### config.mk
export PLATFORM = asap7
export DESIGN_NAME = count_dir_decoder
export DESIGN_NICKNAME = d
export VERILOG_FILES = /design/src/rtl/count_dir_decoder.sv
export SDC_FILE = /design/constraint.sdc
export NUM_CORES = 1
export LEC_CHECK = 0
export BUFFER_PORTS_ARGS = -buffer_cell BUFx2_ASAP7_75t_R
export CORE_MARGIN = 1.5
export CORE_UTILIZATION = 50
export CORNER = BC
export CTS_CLUSTER_DIAMETER = 40
export DETAILED_ROUTE_END_ITERATION = 12
export GPL_ROUTABILITY_DRIVEN = 0
export PLACE_DENSITY = 0.69
export RECOVER_POWER = 50
export SLEW_MARGIN = 20
export SYNTH_ARGS = -nofsm -noshare
export SYNTH_HDL_FRONTEND = slang
export SYNTH_SLANG_ARGS = --single-unit
### constraint.sdc
# times in ps, capacitances in fF
create_clock -name clk -period 380 [get_ports clk]
set_input_delay 38 -clock clk [delete_from_list [all_inputs] [get_ports clk]]
set_output_delay 38 -clock clk [all_outputs]
set_load 5 [all_outputs]
### src/rtl/count_dir_decoder.sv
// rtl/count_dir_decoder.sv - recovers up/down direction from an observed counter bus
// Optional stall detector on long holds while locked: define COUNT_DEC_STALL_DET_EN.
module count_dir_decoder #(
  parameter int WIDTH      = 4,
  parameter int LOCK_CNT   = 3,
  parameter int ERR_W      = 8,
  parameter int HOLD_LIMIT = 16
) (
  input  logic             clk,
  input  logic             rst,
  input  logic             valid_in,
  input  logic [WIDTH-1:0] count_in,
  output logic             mode_out,
  output logic             locked,
  output logic             dir_change,
  output logic             rst_seen,
  output logic             step_err,
`ifdef COUNT_DEC_STALL_DET_EN
  output logic             stall,
`endif
  output logic [ERR_W-1:0] err_count
);

  typedef enum logic [1:0] {
    S_IDLE   = 2'd0,
    S_ACQ    = 2'd1,
    S_LOCKED = 2'd2
  } state_t;

  localparam logic [3:0]       LOCK_V   = 4'(LOCK_CNT);
  localparam logic [3:0]       RUN_ONE  = 4'd1;
  localparam logic [ERR_W-1:0] ERR_ONE  = ERR_W'(1);
  localparam logic [WIDTH-1:0] DIFF_ONE = WIDTH'(1);

  if (WIDTH < 2 || LOCK_CNT < 1 || LOCK_CNT > 15 || HOLD_LIMIT < 1) begin : g_param_check
    $error("count_dir_decoder: illegal parameter value");
  end

  state_t           state, state_d;
  logic [WIDTH-1:0] prev;
  logic [WIDTH-1:0] diff;
  logic [3:0]       run_cnt, run_d, run_acq;
  logic             cand_dir, cand_d;
  logic             mode_d, locked_d, dir_change_d, rst_seen_d, step_err_d;
  logic [ERR_W-1:0] err_d;
  logic             is_up, is_down, is_step, is_jump, is_zero, step_dir;
  logic             stall_hit;

  // Modular difference makes the wrap steps (max->0, 0->max) ordinary steps.
  assign diff     = count_in - prev;
  assign is_up    = (diff == DIFF_ONE);
  assign is_down  = &diff;
  assign is_step  = is_up | is_down;
  assign is_jump  = !is_step && (diff != '0);
  assign is_zero  = (count_in == '0);
  assign step_dir = is_down;

`ifdef COUNT_DEC_STALL_DET_EN
  localparam int              HOLD_W    = $clog2(HOLD_LIMIT + 1);
  localparam logic [HOLD_W-1:0] HOLD_LAST = HOLD_W'(HOLD_LIMIT - 1);
  localparam logic [HOLD_W-1:0] HOLD_ONE  = HOLD_W'(1);

  logic [HOLD_W-1:0] hold_cnt, hold_d;
  logic              is_hold;

  assign is_hold = (diff == '0);

  always_comb begin
    hold_d    = hold_cnt;
    stall_hit = 1'b0;
    if (valid_in) begin
      hold_d = '0;
      if (state == S_LOCKED && is_hold) begin
        if (hold_cnt == HOLD_LAST) stall_hit = 1'b1;
        else                       hold_d    = hold_cnt + HOLD_ONE;
      end
    end
  end

  always_ff @(posedge clk) begin
    if (!rst) begin
      hold_cnt <= '0;
      stall    <= 1'b0;
    end else begin
      hold_cnt <= hold_d;
      stall    <= stall_hit;
    end
  end
`else
  assign stall_hit = 1'b0;
`endif

  // A step that disagrees with the candidate restarts the run at one.
  always_comb begin
    run_acq = run_cnt;
    if (is_step) begin
      if (run_cnt == '0 || step_dir == cand_dir) run_acq = run_cnt + RUN_ONE;
      else                                       run_acq = RUN_ONE;
    end
  end

  always_ff @(posedge clk) begin
    if (!rst) state <= S_IDLE;
    else      state <= state_d;
  end

  always_comb begin
    state_d = state;
    if (valid_in) begin
      unique case (state)
        S_IDLE:   state_d = S_ACQ;
        S_ACQ:    if (is_step && run_acq >= LOCK_V) state_d = S_LOCKED;
        S_LOCKED: if (is_jump || stall_hit) state_d = S_ACQ;
        default:  state_d = S_IDLE;
      endcase
    end
  end

  always_comb begin
    mode_d       = mode_out;
    locked_d     = locked;
    run_d        = run_cnt;
    cand_d       = cand_dir;
    err_d        = err_count;
    dir_change_d = 1'b0;
    rst_seen_d   = 1'b0;
    step_err_d   = 1'b0;
    if (valid_in) begin
      unique case (state)
        S_IDLE: run_d = '0;
        S_ACQ: begin
          if (is_step) begin
            cand_d = step_dir;
            run_d  = run_acq;
            if (run_acq >= LOCK_V) begin
              mode_d   = step_dir;
              locked_d = 1'b1;
            end
          end else if (is_jump) begin
            run_d      = '0;
            rst_seen_d = is_zero;
          end
        end
        S_LOCKED: begin
          if (is_step && step_dir != mode_out) begin
            mode_d       = step_dir;
            dir_change_d = 1'b1;
          end
          if (is_jump || stall_hit) begin
            locked_d = 1'b0;
            run_d    = '0;
          end
          // A jump to zero is a counter reset, not a fault.
          if (is_jump) begin
            if (is_zero) begin
              rst_seen_d = 1'b1;
            end else begin
              step_err_d = 1'b1;
              if (err_count != '1) err_d = err_count + ERR_ONE;
            end
          end
        end
        default: locked_d = 1'b0;
      endcase
    end
  end

  always_ff @(posedge clk) begin
    if (!rst) begin
      prev       <= '0;
      run_cnt    <= '0;
      cand_dir   <= 1'b0;
      mode_out   <= 1'b0;
      locked     <= 1'b0;
      dir_change <= 1'b0;
      rst_seen   <= 1'b0;
      step_err   <= 1'b0;
      err_count  <= '0;
    end else begin
      if (valid_in) prev <= count_in;
      run_cnt    <= run_d;
      cand_dir   <= cand_d;
      mode_out   <= mode_d;
      locked     <= locked_d;
      dir_change <= dir_change_d;
      rst_seen   <= rst_seen_d;
      step_err   <= step_err_d;
      err_count  <= err_d;
    end
  end

endmodule

# After elaboration in Yosys (flattened, before gate mapping)
# Cells that the tools add are included.
# op_classes
bitwise	3
eq_ne	11
mux	23
reduce_logical	21
n_lt_le_gt_ge	1
add_sub_neg	3
# ops
cell	n
$mux 4	4
$reduce_and 5->1	3
$mux 1	12
$pmux 4 s3	1
$ne 2x2->1 const B	5
$reduce_and 3->1	3
$add 8x1->8 const B	1
$logic_not 4->1	2
$ne 8x8->1 const B	1
$reduce_and 4->1	2
$pmux 2 s3	1
$add 4x1->4 const B	1
$eq 4x1->1 const B	1
$ge 4x2->1 const B	1
$mux 2	2
$pmux 1 s2	2
$reduce_and 2->1	2
$reduce_bool 4->1	1
$sub 4x4->4	1
$logic_and 1x1->1	3
$pmux 1 s3	1
$reduce_bool 3->1	1
$eq 2x1->1 const B	1
$eq 2x2->1 const B	1
8 further kinds	9
# totals
wordCells	72
output_inout_bits	13
regBits	24
in_bits	7

# Longest topological paths before layout
# Gate-level depths: netlist of the first run.
# logic_depth
depth_word	10
ltp_mapped	12
ltp_nobuf	11

# Least setup slack after synthesis of the first run
# No wires, ideal clock.
# synth_path
kind	flip-flop to flip-flop
startpoint	register prev[0]
endpoint	register state[0]
n_path_buf	1
stages_incl_launch_ff	13
slack_ps	77.9
arrival_time_ps	286.9
setup_time_ps	15.2
synth_period_minus_slack_ps	302.1
required_ps	364.8
path_cell_list	DFFHQNx1 > NOR2x1 > FAx1 > XNOR2x1 > XNOR2x2 > OR3x1 > OR2x2 > BUFx6f > XNOR2x1 > AND4x1 > AO211x2 > AO21x1 > AND3x2
# synth_between
elab_chain_len	10
elab_cells_between_ends	16
cone_classes	1 x add/sub; 1 x order compare; 4 x eq/ne; 2 x mux; 1 x bitwise; 7 x reduce/logical
# synth_lines
item	line	text
from (decl)	40	logic [WIDTH-1:0] prev;
from (signal assigned)	180	if (valid_in) prev <= count_in;
$sub 4x4->4 (*)	50	assign diff = count_in - prev;
$reduce_and 4->1	52	assign is_down = &diff;
$eq 1x1->1	97	if (run_cnt == '0 || step_dir == cand_dir) run_acq = run_cnt + RUN_ONE;
$logic_or 1x1->1	97	
$mux 4	97	
$mux 4	96	if (is_step) begin
$ge 4x2->1	112	S_ACQ: if (is_step && run_acq >= LOCK_V) state_d = S_LOCKED;
$logic_and 1x1->1	112	
$ne 2x2->1 (no source line)	n/a	
$reduce_and 3->1 (no source line) (*)	n/a	
to (signal assigned)	104	else state <= state_d;
to (decl)	39	state_t state, state_d;
# Every way passes the cells marked *; elsewhere a longest branch is shown, timed or not.
# A chain may end at the register's enable or synchronous reset.

# Final worst setup path of the first run
# Same ends and word-level chain as after synthesis.

==> results.md, run 1 <==
* Outcome: complete, no violations
* Htree depth at 1
* WL final at 362 µm
* Fin cells at between 200 and 250
* M3 wire length at 182 µm
* Slowest CP cell: DFFHQNx1
* Grt ovf at 0
* DR iter-0 viols at 35
* CTS root buf: BUFx2
* Worst clock skew at 4.11 ps
* Vias at 1,482
* Slew headroom at 0.833
* Top Family by Delay on Critical Path: simple AND/OR/NAND/NOR gates
* Sw Ratio at 0.321
* Fin crit period at 306 ps
* Global-route wire length before repair at 591 µm
* Area Overhead vs Synth at 12.1%
* Setup bufs post-CTS at 0
* CP Class: reg2reg
* Share of total power in combinational logic at 0.256
* Crit path top cell by count: XNOR2x1
* Share of cells above drive strength 1 at 0.347
* Clk buf depth at 2
* Syn_nets at 180
* IO Port Bufs at 19
* Overall power at 196 µW
* Critical Path Start: prev[0]
* Simple-Gate Fraction of Synth Area at 0.255
* Endpoint class of the critical path: flip-flop
* CP Cell Sequence: NOR2x1 -> FAx1 -> XNOR2x1 -> XNOR2x2 -> OR3x1 -> OR2x2 -> XNOR2x1 -> AND4x1 -> AO211x2 -> AO21x1 -> AND3x2
* Total number of yosys warnings at 1
* Critical Path Start Type: flip-flop
* Post-synthesis xor/xnor area fraction at 0.0775
* Routed M2 length at 136 µm
* Largest family of logic cells by synthesized area: simple AND/OR/NAND/NOR gates
* Area fraction of the dominant cell type after synthesis at 0.329
* Sequential-to-total area share from yosys stat at 0.329
* Max FO, Critical Path at 6
* Ys async rst share at 0
* Mapped cell area at 21.3 µm²
* Power density over the cells at 8200 nW/µm²
* F_max at between 3000 and 4000 MHz
* Drt pass-1 iters at 3
* Dpl cells at around 230
* Nets@finish at 199
* Leakage Power at 0.0148 µW
* Complex-gate fraction of the synthesized area at 0.248
* Clock slew at reported path FFs at 33 ps
* #FFs+latches synth at 24
* Tcrit/Tclk final at 0.804
* Fillers at 210
* Fraction of the mapped netlist area in adder cells at 0.00960
* Final setup viols at 0
* Hold Crit Class: in2reg
* Largest net degree at the start of global routing at 22
* CTS tree: done
* Routed len/inst at between 1.5 and 2 µm
* Required @ worst endpoint at 412 ps
* Most frequent cell after synthesis: INVx1
* Die area at 90.6 µm²
* Clock latency at the later pin of the worst-skew pair at 38 ps
* Via density per instance at 6.28
* Avg Synthesized Cell Area at 0.124 µm²
* Flop-to-flop setup slack at 74 ps
* Initial core utilization at 0.528
* Max-cap violations at 0
* Reg power frac at 0.522
* Post-route ant nets at 0
* Predominant post-synthesis flop cell: DFFHQNx1
* Total CTS buffers at 3
* NetSw at 62.8 µW
* Die height at 9.52 µm
* Worst VDD drop at 2.28 mV
* Crit path buf inv count at 0
* Total Negative Setup Slacks at 0 ps
* Synth cell types at 34
* Cells after synthesis at 172
* Ant. Diodes at 0
* I/O Pins at 20
* Largest stage delay on the critical path at 56 ps
* Largest cells by area after synthesis: DFFHQNx1 33%, AND3x1 6.2%, INVx1 6.0%
* Total Routing Usage GR at 0.0501
* RSZ-0062 raised after global routing: false
* Std-Cell Rows at 23
* Hold_buf cts at 0
* Cell taking the most area after synthesis: DFFHQNx1
* Die width at about 9.5 µm
* FF-to-FF Start: prev[0]
* Hold Startpoint: count_in[3]
* DP HPWL at 286 µm
* Clk pwr share at 0.222
* Post-route DRC at 0
* Top post-synthesis cells by count: 29 x INVx1, 24 x DFFHQNx1, 15 x AND3x1, 11 x AO21x1
* Core footprint at between 40 and 50 µm²
* Critical path arrival at 337 ps
* Worst slew pin tran at 53.3 ps
* WL M4 at just over 30 µm
* Final-report hold violation count at 0
* Pint at 133 µW
* Max Slew Vio Count at 0
* Post_cts resized at 0
* Vias in the first global route at ~1.4k
* Clock sinks at 24
-- placed cells by master (no fill, tap or decap), types with 2 or more instances in the layout --
| cell | n |
|---|---|
| AND2x2 | 10 |
| AND3x1 | 15 |
| AND4x1 | 2 |
| AO21x1 | 11 |
| AO32x1 | 2 |
| AOI211x1 | 2 |
| AOI21x1 | 4 |
| AOI221x1 | 2 |
| BUFx2 | 22 |
| DFFHQNx1 | 24 |
| INVx1 | 29 |
| NAND2x1 | 9 |
| NOR2x1 | 4 |
| OA211x2 | 7 |
| OA21x2 | 10 |
| OAI21x1 | 3 |
| OAI22x1 | 2 |
| OR2x2 | 4 |
| OR3x1 | 5 |
| OR4x1 | 2 |
| XNOR2x1 | 3 |
| XNOR2x2 | 5 |
| XOR2x2 | 2 |
-- layer usage --
layer | part of all wire | GRT usage | vias to the layer above
M1 | - | - | 615
M2 | 0.38 | 0.107 | 785
M3 | 0.50 | 0.102 | 69
M4 | 0.086 | 0.0219 | 13
M5 | 0.030 | 0.0132 | 0
M6 | 0 | 0 | 0
M7 | 0 | 0 | -
-- metrics by stage --
stage	hold slack (ps)	setup slack [ps]	util	instance area, µm²
floorplan	37.8	77.9	-	21.3
global placement	39.8	71.5	0.585	23.5
detailed placement	40.6	68.3	0.585	23.5
CTS	20.3	74.2	0.592	23.8
global route	19.7	66.1	0.592	23.8
finish	20.3	74.3	0.592	23.8
-- power by group through the flow --
stage	registers, µW	logic, µW	clock network, µW
after floorplan	105	45.4	0
after global placement	106	49.7	0
after detailed placement	106	50.1	0
after CTS	102	50.2	44.2
after global routing	102	52.1	46.7
final	102	50.1	43.4
-- worst register-to-register path, stage by stage (launching register included) --
cell      delay [ps]
DFFHQNx1          56
NOR2x1            16
FAx1              23
XNOR2x1           20
XNOR2x2           29
OR3x1             24
OR2x2             26
XNOR2x1           18
AND4x1            29
AO211x2           25
AO21x1            15
AND3x2            20
-- cells by family (layout without fill, tap and decap cells) --
family | after synthesis | count (layout)
xor gates and xnor gates | 10 | 10
buffers and inverters | 34 | 52
and+or+nand+nor | 58 | 58
adders and majority gates | 1 | 1
AOI/OAI and AO/OA | 45 | 45
DFF | 24 | 24
-- cell type report --
cell class	instances	area, µm²	area share
tap	46	1.34	0.0563
sequential	24	7.00	0.294
multi-input combinational	114	12.6	0.527
inverter	29	1.27	0.0532
clock inverter	1	0.0729	0.00306
clock buffer	3	0.219	0.00917
timing repair buffer	19	1.39	0.0581
-- sequential cells by signal, indices dropped and copies added (netlist names) --
name        flops
run_cnt         4
state           2
rst_seen        1
locked          1
dir_change      1
mode_out        1
err_count       8
prev            4
step_err        1
cand_dir        1
-- worst paths after layout --
| path | cells after the start | end |
|---|---|---|
| worst min-delay path | 2 | prev[3] |
| worst max register to register | 11 | state[0] |
| worst min register to register | 1 | locked |
| worst max-delay path | 11 | state[0] |
Power figures use the tool's default switching activity.
==> run 2: changes to the inputs <==
clock period = 292 ps   (was 380 ps; I/O delays follow)
==> run 2 against run 1 <==
Sequential cell count is the same. Die area did not move. Largest power group unchanged. Non-clock buffer count rose by 11. Total power increased by 31%. Clock skew is 1.1 ps lower.
==> results.md, run 2 (synthesized netlist as in run 1, its figures left out) <==
* Final-report hold violation count at 0 (unchanged)
* Vias at 1,556 (+5.0%)
* Htree depth at 1 (unchanged)
* RSZ-0062 raised after global routing: true
* Vias in the first global route at 1,462 (+6.8%)
* Crit path top cell by count: XNOR2x1
* Clock sinks at 24 (unchanged)
* Critical Path Start Type: flip-flop
* Leakage Power at 0.0159 µW (+7.9%)
* Reg power frac at 0.515 (-0.007)
* Most frequent cells in the layout: 29 x INVx1, 24 x DFFHQNx1, 22 x BUFx2, 15 x AND3x1
* WL M4 at 31 µm (unchanged)
* Clock latency at the later pin of the worst-skew pair at 36 ps (-2 ps)
* FF-to-FF path depth at 11 (unchanged)
* Post-route DRC at 0 (unchanged)
* Clock slew at reported path FFs at 29 ps (-3 ps)
* Reg2Reg Capture Point: state[0]
* Final setup viols at 0 (unchanged)
* CP Cell Sequence: NOR2x1 -> FAx1 -> XNOR2x1 -> XNOR2x2 -> OR3x1 -> OR2x2 -> XNOR2x1 -> AND4x1 -> AO211x2 -> AO21x1 -> AND3x2
* Max Slew Vio Count at 0 (unchanged)
* Hold Path Stages at 2 (unchanged)
* Most common cell after layout, fill and taps aside: INVx1
* Routed len/inst at 1.59 µm (+3.4%)
* Area Overhead vs Synth at 16.3%
* F_max at 3450 MHz (+5.3%)
* Drt pass-1 iters at 2 (-1)
* Worst VDD drop at 2.98 mV (+31%)
* CP Class: reg2reg
* Post-route ant nets at 0 (unchanged)
* NetSw at 80.4 µW (+28%)
* Clk pwr share at 0.199 (-0.023)
* Slew headroom at 0.827 (-0.00642)
* Routed M2 length at 149 µm (+9.6%)
* Required @ worst endpoint at 320 ps (-91 ps)
* DR iter-0 viols at 19 (-46%)
* Hold EP: dir_change
* Critical path arrival at 318 ps (-19 ps)
* Worst clock skew at 2.97 ps (-1.14 ps)
* Core footprint at 40.2 µm² (unchanged)
* Hold_ws at 13.8 ps (-6.50 ps)
* IO Port Bufs at 19 (unchanged)
* Clk buf depth at 2 (unchanged)
* Slowest CP cell: DFFHQNx1
* Nets@finish at 210 (+5.5%)
* Die area at 90.6 µm² (unchanged)
* Share of cells above drive strength 1 at 0.380 (+0.0326)
* Largest stage delay on the critical path at 46 ps (-10 ps)
* I/O Pins at 20 (unchanged)
* Largest net degree at the start of global routing at 22 (unchanged)
* Outcome: complete, no violations
* M3 wire length at 195 µm (+7.1%)
* Largest registers: err_count (8), prev (4), run_cnt (4)
* Hold Startpoint: valid_in
* Initial core utilization at 0.528 (unchanged)
* Grt ovf at 0 (unchanged)
* WL final at 390 µm (+7.7%)
* Dpl cells at 241 (+3.9%)
* Endpoint class of the critical path: flip-flop
* Hold Crit Class: in2reg
* Dpl ws at -0.608 ps (-68.9 ps)
* Most flops, register: err_count
* Fin crit period at 290 ps (-15.5 ps)
* Global-route wire length before repair at 643 µm (+8.8%)
* Total Routing Usage GR at 0.0547 (+0.00460)
* Total CTS buffers at 3 (unchanged)
* DP HPWL at 303 µm (+6.0%)
* Die width at 9.52 µm (unchanged)
* Power density over the cells at 10,400 nW/µm² (+27%)
* Pint at 176 µW (+33%)
* Die height at 9.52 µm (unchanged)
* FF-to-FF Start: prev[0]
* Share of total power in combinational logic at 0.286 (+0.030)
* Sw Ratio at 0.313 (-0.00795)
* Max-cap violations at 0 (unchanged)
* Worst slew pin tran at 55.4 ps (+2.06 ps)
* Flop-to-flop setup slack at 2 ps (-72 ps)
* CTS root buf: BUFx2
* CTS tree: done
* Std-Cell Rows at 23 (unchanged)
* Post-route setup slack at 1.83 ps (-72.5 ps)
* Post_cts resized at 0 (unchanged)
* Final Util at 0.614 (+0.0221)
* Tcrit/Tclk final at 0.994 (+0.189)
* Fin cells at 246 (+4.2%)
* Largest register FFs at 8 (unchanged)
* Ant. Diodes at 0 (unchanged)
* Max FO, Critical Path at 4 (-2)
* Via density per instance at 6.33 (+0.73%)
==> run 2: worst max path at each step <==
stage | from | endpoint | slack (ps)
finish | prev[0] | state[0] | 2
global route | prev[0] | state[0] | -6
CTS | prev[0] | err_count[6] | 2
detailed placement | count_in[1] | state[0] | -0.6
global placement | count_in[1] | state[0] | 3
floorplan | prev[0] | state[0] | -10
==> run 2: layer usage <==
metal / part of all wire / track usage / vias up
M1: - / - / 634
M2: 0.38 / 0.116 / 837
M3: 0.50 / 0.115 / 71
M4: 0.079 / 0.0155 / 14
M5: 0.033 / 0.0184 / 0
M6: 0 / 0 / 0
M7: 0 / 0 / -
==> run 2: power groups by stage <==
stage	clock network (µW)	logic (µW)	registers, µW
after global placement	0	70.9	137
after CTS	51.6	72.2	132
after floorplan	0	59.0	137
final	51.1	73.4	132
after detailed placement	0	71.9	137
after global routing	55.1	76.4	132
==> run 2: layout make-up <==
cell class              count  area, µm²
fillers                   212       15.5
multi-input cells         114       12.6
flip-flops and latches     24       7.00
repair buffers             30       2.35
well taps                  46       1.34
inverters                  29       1.27
clock buffers               3      0.219
==> run 2: repair_timing <==
action / 4_1_cts / 5_1_grt
hold buffers: 0 / 0
setup buffers: 0 / 2
endpoints found under the setup margin: 0 / 5
==> run 2: through the flow <==
step	cell area, µm²	power, µW	setup TNS [ps]
2_1_floorplan	21.3	196	-28.3
3_3_place_gp	24.3	208	0
3_5_place_dp	24.3	209	-0.608
4_1_cts	24.6	256	0
5_1_grt	24.7	264	-20.2
6_report	24.7	257	0
==> run 2: critical path: cells and delay by family (launching register included) <==
family                     cells  cell delay [ps]
adders and majority gates      1               23
DFF                            1               46
AOI/OAI and AO/OA              2               39
xor gates and xnor gates       3               63
and+or+nand+nor                5              110
==> run 3: changes to the inputs <==
CTS_BUF_LIST = BUFx16f_ASAP7_75t_R   (was unset)
==> run 3 against run 2 <==
Design area grew 3.0%. Die area is the same. Largest cell class unchanged. Sequential cell count is the same. Critical endpoint unchanged. Total power grew 35%. Worst hold slack gained 10 ps. Sequential power is essentially flat. Count of clock-buffer cells in the layout is the same. Setup slack gained 2.2 ps. Wire length grew 2.6%. Utilization grew 1.8 points.
==> results.md, run 3 (synthesized netlist as in run 1, its figures left out) <==
* Routed len/inst at 1.63 µm (+2.6%)
* Leakage Power at 0.0168 µW (+5.2%)
* Fin crit period at 288 ps (-2.20 ps)
* Core footprint at 40.2 µm² (unchanged)
* WL M4 at 29 µm (-6.5%)
* Hold Startpoint: count_in[3]
* Slew headroom at 0.827 (about the same)
* Endpoint class of the critical path: flip-flop
* Clk buf depth at 2 (unchanged)
* Clock latency at the later pin of the worst-skew pair at 29 ps (-7 ps)
* Worst clock skew at 1.88 ps (-1.09 ps)
* M3 wire length at 203 µm (+4.1%)
* Reg2Reg Capture Point: state[0]
* Global-route wire length before repair at 655 µm (+1.9%)
* Std-Cell Rows at 23 (unchanged)
* FF-to-FF path depth at 11 (unchanged)
* RSZ-0062 raised after global routing: true
* Tcrit/Tclk final at 0.986 (-0.00753)
* Critical path arrival at 307 ps (-11 ps)
* Drt pass-1 iters at 2 (unchanged)
* Max Slew Vio Count at 0 (unchanged)
* Final-report hold violation count at 0 (unchanged)
* Overall power at 348 µW (+35%)
* Hold EP: prev[3]
* Worst slew pin tran at 55.2 ps (-0.183 ps)
* Post-route DRC at 0 (unchanged)
* Fillers at 201 (-5.2%)
* Post-route setup slack at 4.03 ps (+2.20 ps)
* F_max at 3470 MHz (+0.76%)
* Max FO, Critical Path at 4 (unchanged)
* Hold Path Stages at 2 (unchanged)
* CTS root buf: BUFx16f
* Die height at 9.52 µm (unchanged)
* Most common cell after layout, fill and taps aside: INVx1
* Largest registers: err_count (8), prev (4), run_cnt (4)
* Clock sinks at 24 (unchanged)
* Htree depth at 1 (unchanged)
* Final setup viols at 0 (unchanged)
* Most flops, register: err_count
* Post-route ant nets at 0 (unchanged)
* IO Port Bufs at 19 (unchanged)
* Ant. Diodes at 0 (unchanged)
* CTS tree: done
* Most frequent cells in the layout: 29 x INVx1, 24 x DFFHQNx1, 19 x BUFx2, 15 x AND3x1
* Share of cells above drive strength 1 at 0.380 (unchanged)
* Total CTS buffers at 3 (unchanged)
* Vias in the first global route at 1,485 (+1.6%)
* Total Routing Usage GR at 0.0554 (+0.000718)
* Outcome: complete, no violations
* Routed M2 length at 154 µm (+3.4%)
* Die width at 9.52 µm (unchanged)
* Die area at 90.6 µm² (unchanged)
* Initial core utilization at 0.528 (unchanged)
* Worst VDD drop at 5.00 mV (+68%)
* I/O Pins at 20 (unchanged)
* Nets@finish at 210 (unchanged)
* Max-cap violations at 0 (unchanged)
* Hold Crit Class: in2reg
* Post_cts resized at 0 (unchanged)
* CP Class: reg2reg
* Clock slew at reported path FFs at 10 ps (-20 ps)
* Area Overhead vs Synth at 19.8%
* Dpl ws at -0.608 ps (unchanged)
* Required @ worst endpoint at 311 ps (-9 ps)
* Largest register FFs at 8 (unchanged)
* Via density per instance at 6.37 (+0.71%)
* Critical Path Start Type: flip-flop
* Final Util at 0.633 (+0.0185)
* Hold_ws at 24.0 ps (+10.1 ps)
* DP HPWL at 303 µm (unchanged)
* DR iter-0 viols at 22 (+3)
* Largest net degree at the start of global routing at 22 (unchanged)
* WL final at 400 µm (+2.6%)
* Grt ovf at 0 (unchanged)
* Vias at 1,567 (+0.71%)
* FF-to-FF Start: prev[0]
* Power density over the cells at 13,600 nW/µm² (+31%)
* Flop-to-flop setup slack at 4 ps (+2 ps)
[run 3: cell count changes in the layout (fill, tap and decap cells not counted)]
| cell | previous run | this run |
|---|---|---|
| BUFx2 | 22 | 19 |
| BUFx16f | 0 | 3 |
[run 3: how the worst max path moves through the flow]
stage | from | end | slack [ps] | cells past startpoint
final | prev[0] | state[0] | 4 | 11
after global routing | prev[0] | state[0] | -4 | 11
after CTS | prev[0] | err_count[6] | 5 | 11
after detailed placement | count_in[1] | state[0] | -0.6 | 12
after global placement | count_in[1] | state[0] | 3 | 12
after floorplan | prev[0] | state[0] | -10 | 12
[run 3: metal layers]
| layer | vias to the layer above | share of wire | GRT usage |
|---|---|---|---|
| M1 | 634 | - | - |
| M2 | 838 | 0.39 | 0.118 |
| M3 | 79 | 0.51 | 0.120 |
| M4 | 16 | 0.073 | 0.0132 |
| M5 | 0 | 0.030 | 0.0161 |
| M6 | 0 | 0 | 0 |
| M7 | - | 0 | 0 |
[run 3: cell type report]
| class | count | area (µm²) | share of cell area |
|---|---|---|---|
| multi-input combinational | 114 | 12.6 | 0.493 |
| inverter | 29 | 1.27 | 0.0498 |
| tap | 46 | 1.34 | 0.0527 |
| clock buffer | 3 | 0.962 | 0.0378 |
| timing repair buffer | 30 | 2.35 | 0.0922 |
| sequential | 24 | 7.00 | 0.275 |
[run 3: timing repair]
item | CTS | global route
setup buffers | 0 | 2
endpoints found under the setup margin | 0 | 4
hold buffers | 0 | 0
[run 3: critical path, stage by stage, from the launching register on]
cell,delay (ps)
DFFHQNx1,41
NOR2x1,14
FAx1,22
XNOR2x1,20
XNOR2x2,29
OR3x1,23
OR2x2,24
XNOR2x1,16
AND4x1,28
AO211x2,25
AO21x1,16
AND3x2,20
[run 3: where the power goes]
group	switching, µW	internal, µW
logic	39.9	33.8
clock network	46.0	94.0
registers	3.87	130
total	89.7	258
[run 3: stage by stage]
stage | instance area [µm²] | setup TNS (ps) | cells
final | 25.5 | 0 | 246
after global routing | 25.5 | -5.09 | 246
after CTS | 25.3 | 0 | 244
after detailed placement | 24.3 | -0.608 | 241
after floorplan | 21.3 | -28.3 | 172
after global placement | 24.3 | 0 | 241
